===== src/rtl/accum_ctrl.sv =====
// accum_ctrl: request sequencer for the word-count accumulator array.
//
// In ACCUM it turns a valid/ready stream of hits into accumulator writes and
// stalls one cycle when a hit would read a stale entry from the
// read-modify-write pipeline. On drain_start it waits for in-flight writes to
// land (FLUSH). It then streams every entry out through the result port (DRAIN)
// and returns to ACCUM.
//
// Optional feature (macro ACCUM_CTRL_SKIP_ZERO_EN): in DRAIN, entries whose
// count field acc_q[31:0] is zero are skipped rather than presented.
//
// Ports:
//   clk, reset_n              clock, synchronous active-low reset
//   in_valid/in_ready         hit handshake; in_addr, in_inc, in_tag carry the hit
//   drain_start               one-cycle request to dump the array
//   drain_busy, drain_done    drain status / completion pulse
//   acc_addr, acc_din, acc_we request port to the accumulator
//   acc_q                     accumulator read data, one cycle after acc_addr
//   out_valid/out_ready       result handshake; out_addr, out_data carry the entry
module accum_ctrl #(
  parameter int unsigned ADDR_WIDTH = 14
) (
  input  logic                  clk,
  input  logic                  reset_n,
  input  logic                  in_valid,
  output logic                  in_ready,
  input  logic [ADDR_WIDTH-1:0] in_addr,
  input  logic [31:0]           in_inc,
  input  logic [31:0]           in_tag,
  input  logic                  drain_start,
  output logic                  drain_busy,
  output logic                  drain_done,
  output logic [31:0]           acc_addr,
  output logic [63:0]           acc_din,
  output logic                  acc_we,
  input  logic [63:0]           acc_q,
  output logic                  out_valid,
  input  logic                  out_ready,
  output logic [ADDR_WIDTH-1:0] out_addr,
  output logic [63:0]           out_data
);

  localparam logic [ADDR_WIDTH-1:0] LastIdx = '1;

  typedef enum logic [1:0] {StAccum, StFlush, StDrain} state_e;

  state_e                state_q, state_d;
  logic                  h1_vld_q, h1_vld_d, h2_vld_q, h2_vld_d;
  logic [ADDR_WIDTH-1:0] h1_addr_q, h1_addr_d, h2_addr_q, h2_addr_d;
  logic [1:0]            flush_cnt_q, flush_cnt_d;
  logic [ADDR_WIDTH-1:0] rd_ptr_q, rd_ptr_d;
  logic                  out_valid_q, out_valid_d;
  logic                  drain_done_q, drain_done_d;

  logic                  hazard;
  logic                  fire;
  logic                  present;
  logic                  ready_int;
  logic                  we_int;
  logic [ADDR_WIDTH-1:0] acc_idx;

  // Entry issued two cycles ago would be read before its write lands, unless
  // the previous cycle hit the same entry (the accumulator bypasses that case).
  assign hazard = h2_vld_q && (h2_addr_q == in_addr) && !(h1_vld_q && (h1_addr_q == in_addr));

`ifdef ACCUM_CTRL_SKIP_ZERO_EN
  // Zero-count entries advance the pointer without a handshake.
  assign present = out_valid_q && (acc_q[31:0] != 32'd0);
  assign fire    = out_valid_q && (out_ready || (acc_q[31:0] == 32'd0));
`else
  assign present = out_valid_q;
  assign fire    = out_valid_q && out_ready;
`endif

  always_comb begin
    state_d      = state_q;
    flush_cnt_d  = flush_cnt_q;
    rd_ptr_d     = rd_ptr_q;
    out_valid_d  = 1'b0;
    drain_done_d = 1'b0;
    ready_int    = 1'b0;
    we_int       = 1'b0;
    acc_idx      = '0;

    unique case (state_q)
      StAccum: begin
        ready_int = !hazard;
        we_int    = in_valid && !hazard;
        acc_idx   = in_addr;
        if (drain_start) begin
          state_d     = StFlush;
          flush_cnt_d = 2'd0;
        end
      end
      StFlush: begin
        flush_cnt_d = flush_cnt_q + 2'd1;
        if (flush_cnt_q == 2'd2) begin
          state_d  = StDrain;
          rd_ptr_d = '0;
        end
      end
      StDrain: begin
        // Look one entry ahead on fire so the next word arrives without a bubble.
        acc_idx     = rd_ptr_q + {{(ADDR_WIDTH-1){1'b0}}, fire};
        out_valid_d = 1'b1;
        if (fire) begin
          rd_ptr_d = rd_ptr_q + 1'b1;
          if (rd_ptr_q == LastIdx) begin
            out_valid_d  = 1'b0;
            drain_done_d = 1'b1;
            state_d      = StAccum;
            rd_ptr_d     = '0;
          end
        end
      end
      default: state_d = StAccum;
    endcase

    // History shifts every cycle; only ACCUM can set an issue flag.
    h1_vld_d  = we_int;
    h1_addr_d = in_addr;
    h2_vld_d  = h1_vld_q;
    h2_addr_d = h1_addr_q;
    if (drain_done_d) begin
      h1_vld_d  = 1'b0;
      h1_addr_d = '0;
      h2_vld_d  = 1'b0;
      h2_addr_d = '0;
    end
  end

  always_ff @(posedge clk) begin
    if (!reset_n) begin
      state_q      <= StAccum;
      h1_vld_q     <= 1'b0;
      h1_addr_q    <= '0;
      h2_vld_q     <= 1'b0;
      h2_addr_q    <= '0;
      flush_cnt_q  <= 2'd0;
      rd_ptr_q     <= '0;
      out_valid_q  <= 1'b0;
      drain_done_q <= 1'b0;
    end else begin
      state_q      <= state_d;
      h1_vld_q     <= h1_vld_d;
      h1_addr_q    <= h1_addr_d;
      h2_vld_q     <= h2_vld_d;
      h2_addr_q    <= h2_addr_d;
      flush_cnt_q  <= flush_cnt_d;
      rd_ptr_q     <= rd_ptr_d;
      out_valid_q  <= out_valid_d;
      drain_done_q <= drain_done_d;
    end
  end

  // Outputs are gated by reset_n so an assertion of reset takes effect at once.
  assign in_ready   = reset_n && ready_int;
  assign acc_we     = reset_n && we_int;
  assign acc_addr   = reset_n ? 32'(acc_idx) : 32'd0;
  assign acc_din    = {in_tag, in_inc};
  assign out_valid  = reset_n && present;
  assign out_addr   = rd_ptr_q;
  assign out_data   = acc_q;
  assign drain_done = reset_n && drain_done_q;
  assign drain_busy = reset_n && ((state_q != StAccum) || drain_done_q);

endmodule

===== config.mk =====
export PLATFORM = ihp-sg13g2
export DESIGN_NAME = accum_ctrl
export DESIGN_NICKNAME = d
export VERILOG_FILES = /design/src/rtl/accum_ctrl.sv
export SDC_FILE = /design/constraint.sdc
export NUM_CORES = 1
export LEC_CHECK = 0
export BUFFER_PORTS_ARGS = -buffer_cell sg13g2_buf_2
export CAP_MARGIN = 30
export CORE_UTILIZATION = 44
export CTS_CLUSTER_SIZE = 6
export DETAILED_ROUTE_END_ITERATION = 8
export MAX_ROUTING_LAYER = Metal4
export PLACE_DENSITY = 0.94
export SYNTH_ARGS = -nofsm -noshare
export SYNTH_HDL_FRONTEND = slang
export SYNTH_SLANG_ARGS = --single-unit

===== constraint.sdc =====
create_clock -name clk -period 1.9 [get_ports clk]
set_input_delay 0.19 -clock clk [delete_from_list [all_inputs] [get_ports clk]]
set_output_delay 0.19 -clock clk [all_outputs]
set_load 0.01 [all_outputs]

==> results of run 1 <==
==> registers in the layout, summed over array words and instances (netlist names) <==
signal / flops
h1_addr_q: 14
h2_addr_q: 14
out_addr: 14
flush_cnt_q: 2
state_q: 2
drain_done_q: 1
h1_vld_q: 1
h2_vld_q: 1
out_valid_q: 1
==> synth_stat cells, types with 3 or more instances <==
| cell type | n | share of area |
|---|---|---|
| nand4_1 | 7 | 0.013 |
| inv_1 | 6 | 0.0055 |
| dfrbpq_1 | 50 | 0.41 |
| nor4_1 | 7 | 0.013 |
| buf_1 | 152 | 0.19 |
| nand3_1 | 6 | 0.0092 |
| nor2_1 | 27 | 0.033 |
| nand2_1 | 25 | 0.031 |
| nor3_1 | 7 | 0.011 |
| nor2b_1 | 6 | 0.0092 |
| a21oi_1 | 7 | 0.011 |
| o21ai_1 | 16 | 0.025 |
| and2_1 | 35 | 0.054 |
| xor2_1 | 18 | 0.044 |
| and3_1 | 4 | 0.0086 |
| xnor2_1 | 35 | 0.086 |
| nand3b_1 | 3 | 0.0064 |
| buf_8 | 3 | 0.012 |
==> path summary, 6_finish.rpt <==
path,from,endpoint,slack [ns]
max,out_addr[1],acc_addr[13],0.21
min,in_valid,h1_vld_q,0.11
max reg2reg,out_addr[9],h2_addr_q[10],0.55
min reg2reg,h1_addr_q[7],h2_addr_q[7],0.28
==> through the flow <==
stage	std cells	util
global placement	401	0.439
floorplan	495	-
CTS	416	0.452
global route	416	0.452
finish	416	0.452
detailed placement	401	0.439
==> final cells by class <==
type,count,area (um^2)
flip-flops and latches,50,2450
fillers,785,7160
tie cells,68,494
multi-input cells,212,2200
inverters,7,39.9
repair buffers,64,557
clock buffers,9,131
clock inverters,6,32.7
==> worst register-to-register path: cells and delay by family, from the launching register on <==
kind	cells	stage delay, ns
buffers and inverters	2	0.23
AND/OR/NAND/NOR	5	0.75
flip-flops	1	0.26
==> cells by family (layout without fill, tap and decap cells) <==
| group | count (synthesis) | after routing |
|---|---|---|
| buf+inv | 165 | 86 |
| flops | 50 | 50 |
| other cells | 2 | 68 |
| simple gates | 133 | 133 |
| xor+xnor | 53 | 53 |
| compound gates | 26 | 26 |
==> cells in the final DEF (no fill, tap or decap), drive strengths merged <==
cell type / synthesis / layout
xor2: 18 / 18
tielo: 1 / 18
nor4: 7 / 7
a22oi: 2 / 2
nor2b: 7 / 7
and4: 2 / 2
and3: 4 / 4
a21oi: 7 / 7
nand3b: 3 / 3
a21o: 1 / 1
nand2: 25 / 25
or4: 1 / 1
and2: 35 / 35
dfrbpq: 50 / 50
inv: 7 / 13
nor3: 7 / 7
nand3: 6 / 6
nand4: 7 / 7
buf: 158 / 73
nor2: 29 / 29
tiehi: 1 / 50
xnor2: 35 / 35
o21ai: 16 / 16
==> power groups by stage <==
stage / Combinational, mW / Sequential [mW] / Clock (mW)
2_1_floorplan: 0.187 / 1.48 / 0
3_3_place_gp: 0.141 / 1.48 / 0
3_5_place_dp: 0.144 / 1.48 / 0
4_1_cts: 0.144 / 1.46 / 0.428
5_1_grt: 0.164 / 1.46 / 0.468
6_report: 0.145 / 1.46 / 0.414
==> metal layers <==
| metal | GRT usage | vias to the layer above | wire, um |
|---|---|---|---|
| Metal5 | - | - | 0 |
| Metal4 | 0.00305 | 0 | 216 |
| Metal2 | 0.168 | 1047 | 6280 |
| Metal1 | - | 1160 | - |
| Metal3 | 0.100 | 45 | 4790 |
==> out/qor.txt, run 1 <==
global-route wire length before repair - 16.5 mm
drt total wl - 11.3 mm
# resized after CTS - 0
Initial Utilization - 0.452
Main synth FF type - dfrbpq_1
hold path cells - 2
Gate Count Post-Synth - 429
Avg WL per Cell - 27.1 um
Crit Path Max Fanout - 7
cts bufs inserted - 9
Max Buffers Root-to-Sink - 2
Die X - 151 um
synth warn - 1
setup TNS - 0 ns
crit-path leading delay family - simple AND/OR/NAND/NOR gates
hold_buf cts - 0
switching power - 326 uW
switch share - 0.161
final hold slack - 0.109 ns
FP Rows - 30
time the worst path needs with I/O delays and setup - 1.69 ns
core area - 13100 um^2
clock skew after layout - 0.00769 ns
Layout Nets - 559
worst skew pair latency - 0.24 ns
TAP cells - 0
clock network power share - 0.205
post-synthesis mux area share - 0
Seq/Total Area, Yosys - 0.414
internal power - 1.70 mW
vias in the first global route - 2325
LEAKAGE - 469 nW
xor-xnor portion of the synthesized cell area - 0.130
startpoint types - flip-flop
Yosys reg bits - 50
final setup fails - 0
IO Port Bufs - 51
total power - 2.02 mW
setup bufs post-CTS - 0
total gr overflow - 0
Max Cap Viol - 0
Root Driver - buf_4
Residual DRC - 0
vias per std cell - 5.41
period utilisation layout - 0.891
# H-tree levels - 3
Placed Area - 5740 um^2
post-synth cell types - 29
RSZ-0062 raised after global routing - no
Critical Path RT - 1.71 ns
Die ar. - 22800 um^2
share of layout cells above drive strength 1 - 0.154
Worst-Margin Slew - 0.272 ns
critical path's slowest cell - or4_1
CP max stage delay - 0.33 ns
clk slew on worst S/H paths - 0.05 ns
CP bufs+invs - 1
Crit Path Category - flip-flop to output pin
largest net degree at the start of global routing - 9
gpl congestion - 0.684
Top Ports - 326
DRT iter0 DRCs - 150
largest family of logic cells by synthesized area - buffers and inverters
Mapped Area - 5910 um^2
hpwl dp - 9.66 mm
post-route setup slack - 0.207 ns
Slew headroom - 0.891
status - completed
initial antenna violation count - 0
clock sink total - 50
Slew Limit Fails - 0
WP depth - 6
final hold viol count - 0
f_max - 591 MHz
Gate power share - 0.072
Mean Syn Cell Area - 13.8 um^2
Die Ht - 151 um
CTS tree - built
Design Area, Final - 5900 um^2
CP endpoint kind - output pin
Min-Delay Path Class - input pin to flip-flop
Flop pwr share - 0.724
Pwr per Cell Area - 343 nW/um^2
area grow syn2layout - -0.123%
diode count - 0
critical path cell sequence - nand3_1 > or4_1 > nor2b_1 > xnor2_1 > o21ai_1 > buf_2
worst vdd ir - 3.00 mV
via count - 2252
Tot GR Track Use - 0.0913
ANT nets after route - 0
post-synthesis compound-gate area fraction - 0.0411
Reg2Reg Depth - 7
simple-gate share of the synthesized area - 0.201
DRT Pass-1 Iters - 4
crit path DAT - 1.50 ns
max-fanout violation count - 0
pre-CTS setup slack - 0.492 ns
(Power assumes the default switching activity.)
==> inputs of run 2 (changes only) <==
CORE_MARGIN = 25   (was default)
==> out/qor.txt, run 2 (synthesis results as in run 1) <==
total gr overflow - 0 (unchanged)
diode count - 0 (unchanged)
Top Ports - 326 (unchanged)
Initial Utilization - 0.452 (unchanged)
crit path DAT - 1.49 ns (was 1.50 ns)
RSZ-0062 raised after global routing - no (unchanged)
time the worst path needs with I/O delays and setup - 1.68 ns (was 1.69 ns)
final setup fails - 0 (unchanged)
area grow syn2layout - -0.246% (was -0.123%)
Min-Delay Path Class - input pin to flip-flop (unchanged)
post-route setup slack - 0.215 ns (was 0.207 ns)
vias in the first global route - 2433 (was 2325)
worst skew pair latency - 0.24 ns (about the same)
status - completed (unchanged)
Critical Path RT - 1.71 ns (about the same)
clock sink total - 50 (unchanged)
CP startpoint - out_addr[1] (unchanged)
Layout Nets - 558 (was 559)
Max Buffers Root-to-Sink - 2 (unchanged)
core area - 13100 um^2 (unchanged)
most common cell after layout, fill and taps aside - buf_2 (unchanged)
Seq. cell area - 2450 um^2 (unchanged)
clock skew after layout - 0.00460 ns (was 0.00769 ns)
multi-input logic area - 2200 um^2 (unchanged)
final hold viol count - 0 (unchanged)
TAP cells - 0 (unchanged)
FP Rows - 30 (unchanged)
via count - 2326 (was 2252)
Max Cap Viol - 0 (unchanged)
Avg WL per Cell - 28.0 um (was 27.1 um)
hpwl dp - 9.92 mm (was 9.66 mm)
setup bufs post-CTS - 0 (unchanged)
largest net degree at the start of global routing - 9 (unchanged)
initial antenna violation count - 0 (unchanged)
pre-CTS setup slack - 0.474 ns (was 0.492 ns)
LEAKAGE - 465 nW (was 469 nW)
CTS tree - built (unchanged)
Layout Utilization - 0.451 (was 0.452)
hold wc startpoint - in_valid (unchanged)
setup TNS - 0 ns (unchanged)
Die Ht - 166 um (was 151 um)
Worst-Margin Slew - 0.262 ns (was 0.272 ns)
# H-tree levels - 3 (unchanged)
f_max - 593 MHz (was 591 MHz)
Crit Path Category - flip-flop to output pin (unchanged)
worst vdd ir - 3.65 mV (was 3.00 mV)
clk slew on worst S/H paths - 0.05 ns (about the same)
hold_buf cts - 0 (unchanged)
startpoint types - flip-flop (unchanged)
drt total wl - 11.6 mm (was 11.3 mm)
Slew headroom - 0.895 (was 0.891)
CP endpoint kind - output pin (unchanged)
most frequent cells in the layout - 51 x buf_2, 50 x dfrbpq_1, 50 x tiehi, 35 x xnor2_1, 35 x and2_1 (unchanged)
Residual DRC - 0 (unchanged)
Die X - 166 um (was 151 um)
gpl congestion - 0.641 (was 0.684)
Die ar. - 27500 um^2 (was 22800 um^2)
Tot GR Track Use - 0.0784 (was 0.0913)
# resized after CTS - 0 (unchanged)
reg2reg start - out_addr[0] (was out_addr[9])
fill count - 821 (was 785)
share of layout cells above drive strength 1 - 0.154 (about the same)
Crit Path Max Fanout - 7 (unchanged)
Pwr per Cell Area - 344 nW/um^2 (was 343 nW/um^2)
cts bufs inserted - 9 (unchanged)
Root Driver - buf_4 (unchanged)
DRT Pass-1 Iters - 4 (unchanged)
period utilisation layout - 0.887 (was 0.891)
DRT iter0 DRCs - 156 (was 150)
global-route wire length before repair - 17.4 mm (was 16.5 mm)
vias per std cell - 5.60 (was 5.41)
IO Port Bufs - 51 (unchanged)
max-fanout violation count - 0 (unchanged)
Slew Limit Fails - 0 (unchanged)
ANT nets after route - 0 (unchanged)
## run 2: changes by cell type in the layout (fill, tap and decap cells not counted)
cell / delta
buf_1: -1
## run 2: per-layer routing
metal / wire length (um) / track usage / vias up / share of wire
Metal5: 0 / - / - / 0
Metal4: 447 / 0.00240 / 0 / 0.038
Metal3: 5010 / 0.0872 / 82 / 0.43
Metal2: 6170 / 0.143 / 1087 / 0.53
Metal1: - / - / 1157 / -
## run 2: final timing paths
path | endpoint | slack, ns | cells past startpoint
worst max register to register | h1_addr_q[8] | 0.45 | 8
worst max-delay path | acc_addr[11] | 0.22 | 6
worst min register to register | h2_addr_q[13] | 0.28 | 1
worst min-delay path | h1_vld_q | 0.1 | 2
## run 2: report_power, final
part           switching, mW  total [mW]  internal [mW]
Clock                  0.236       0.420          0.184
Sequential            0.0112        1.46           1.45
Combinational         0.0871       0.147         0.0596
## run 2: metrics by stage
step	power [mW]	cell area (um^2)	instances	hold slack [ns]
2_1_floorplan	1.67	6390	495	0.253
3_3_place_gp	1.62	5730	400	0.265
3_5_place_dp	1.63	5730	400	0.268
4_1_cts	2.04	5890	415	0.0908
5_1_grt	2.10	5890	415	0.0717
6_report	2.03	5890	415	0.0980
## run 2: final cells by class
class | instances | share of cell area
repair buffers | 63 | 0.0933
multi-input cells | 212 | 0.373
clock inverters | 6 | 0.00554
inverters | 7 | 0.00677
flip-flops and latches | 50 | 0.416
clock buffers | 9 | 0.0222
tie cells | 68 | 0.0837
## run 2: critical path: stages, from the launching register on
cell      delay (ns)
dfrbpq_1        0.27
nand3_1         0.23
or4_1           0.34
nor2_1          0.11
xnor2_1         0.09
o21ai_1         0.10
buf_2           0.11
==> inputs of run 3 (changes only) <==
RECOVER_POWER = 100   (was default)
==> out/qor.txt, run 3 (synthesis results as in run 1) <==
status - completed (unchanged)
worst vdd ir - 3.53 mV (was 3.65 mV)
reg2reg start - out_addr[0] (unchanged)
initial antenna violation count - 0 (unchanged)
TAP cells - 0 (unchanged)
final setup fails - 0 (unchanged)
time the worst path needs with I/O delays and setup - 1.69 ns (was 1.68 ns)
period utilisation layout - 0.891 (was 0.887)
Max Buffers Root-to-Sink - 2 (unchanged)
largest net degree at the start of global routing - 9 (unchanged)
share of layout cells above drive strength 1 - 0.0723 (was 0.154)
final hold viol count - 0 (unchanged)
Max Cap Viol - 0 (unchanged)
drt total wl - 11.6 mm (about the same)
hold path cells - 2 (unchanged)
Die X - 166 um (unchanged)
via count - 2308 (was 2326)
pre-CTS setup slack - 0.474 ns (unchanged)
Tot GR Track Use - 0.0784 (unchanged)
Die Ht - 166 um (unchanged)
cts bufs inserted - 9 (unchanged)
crit path DAT - 1.50 ns (was 1.49 ns)
# resized after CTS - 0 (unchanged)
f_max - 591 MHz (was 593 MHz)
Min-Delay Path Class - input pin to flip-flop (unchanged)
multi-input logic area - 2190 um^2 (was 2200 um^2)
# H-tree levels - 3 (unchanged)
Seq. cell area - 2450 um^2 (unchanged)
Pwr per Cell Area - 347 nW/um^2 (was 344 nW/um^2)
RSZ-0062 raised after global routing - no (unchanged)
Avg WL per Cell - 28.0 um (about the same)
Crit Path Max Fanout - 7 (unchanged)
reg2reg end - h1_addr_q[8] (unchanged)
clock sink total - 50 (unchanged)
Initial Utilization - 0.452 (unchanged)
CTS tree - built (unchanged)
vias per std cell - 5.56 (was 5.60)
clk slew on worst S/H paths - 0.05 ns (about the same)
Top Ports - 326 (unchanged)
hold_buf cts - 0 (unchanged)
hold wc startpoint - in_valid (unchanged)
total power - 2.03 mW (about the same)
area grow syn2layout - -1.35% (was -0.246%)
DRT Pass-1 Iters - 4 (unchanged)
Reg2Reg Depth - 8 (unchanged)
fill count - 836 (was 821)
LEAKAGE - 464 nW (was 465 nW)
clock skew after layout - 0.00511 ns (was 0.00460 ns)
setup TNS - 0 ns (unchanged)
max-fanout violation count - 0 (unchanged)
Layout Utilization - 0.446 (was 0.451)
final hold slack - 0.0959 ns (was 0.0980 ns)
vias in the first global route - 2433 (unchanged)
Slew headroom - 0.891 (was 0.895)
CP endpoint kind - output pin (unchanged)
core area - 13100 um^2 (unchanged)
FP Rows - 30 (unchanged)
global-route wire length before repair - 17.4 mm (unchanged)
Slew Limit Fails - 0 (unchanged)
Worst-Margin Slew - 0.274 ns (was 0.262 ns)
DRT iter0 DRCs - 141 (was 156)
startpoint types - flip-flop (unchanged)
worst skew pair latency - 0.24 ns (about the same)
Layout Nets - 558 (unchanged)
Critical Path RT - 1.71 ns (about the same)
gpl congestion - 0.641 (unchanged)
Root Driver - buf_4 (unchanged)
IO Port Bufs - 51 (unchanged)
Crit Path Category - flip-flop to output pin (unchanged)
Die ar. - 27500 um^2 (unchanged)
hpwl dp - 9.92 mm (unchanged)
post-route setup slack - 0.207 ns (was 0.215 ns)
diode count - 0 (unchanged)
setup bufs post-CTS - 0 (unchanged)
Worst Hold End - h1_vld_q (unchanged)
ANT nets after route - 0 (unchanged)
total gr overflow - 0 (unchanged)
FF-to-FF setup slack - 0.43 ns (was 0.45 ns)
Residual DRC - 0 (unchanged)
most frequent cells in the layout - 50 x dfrbpq_1, 50 x tiehi, 44 x buf_1, 35 x xnor2_1, 35 x and2_1 (was 51 x buf_2, 50 x dfrbpq_1, 50 x tiehi, 35 x xnor2_1, 35 x and2_1)
==> run 3: worst max-delay path by stage <==
stage	from	end	slack, ns	cells past startpoint
5_1_grt	out_addr[1]	acc_addr[10]	0.06	6
2_1_floorplan	out_addr[0]	acc_addr[12]	0.72	7
3_3_place_gp	out_addr[1]	acc_addr[10]	0.56	6
4_1_cts	out_addr[1]	acc_addr[11]	0.19	6
3_5_place_dp	out_addr[1]	acc_addr[11]	0.47	6
6_report	out_addr[1]	acc_addr[11]	0.21	6
==> run 3: critical path, stage by stage (launching register included) <==
cell and delay, ns:
dfrbpq_1 0.27, nand3_1 0.23, or4_1 0.34, nor2_1 0.11, xnor2_1 0.09, o21ai_1 0.10, buf_1 0.12
==> run 3: final cells by class <==
| type | count | share of cell area |
|---|---|---|
| clock buffers | 9 | 0.0224 |
| clock inverters | 6 | 0.00560 |
| inverters | 7 | 0.00685 |
| multi-input cells | 212 | 0.376 |
| flip-flops and latches | 50 | 0.420 |
| tie cells | 68 | 0.0847 |
| repair buffers | 63 | 0.0843 |
==> run 3: routing by layer <==
layer   global-route usage  vias up  routed length [um]
Metal5                   -        -                   0
Metal4             0.00240        0                 300
Metal3              0.0872       67                5060
Metal2               0.143     1084                6270
Metal1                   -     1157                   -
==> run 3: through the flow <==
stage / cells / instance area [um^2]
after floorplan: 495 / 6390
final: 415 / 5830
after global routing: 415 / 5830
after global placement: 400 / 5730
after detailed placement: 400 / 5730
after CTS: 415 / 5890
==> run 3: where the power goes <==
part / switching, mW / total [mW] / internal [mW]
registers: 0.0111 / 1.46 / 1.45
logic: 0.0866 / 0.142 / 0.0558
clock network: 0.236 / 0.420 / 0.184
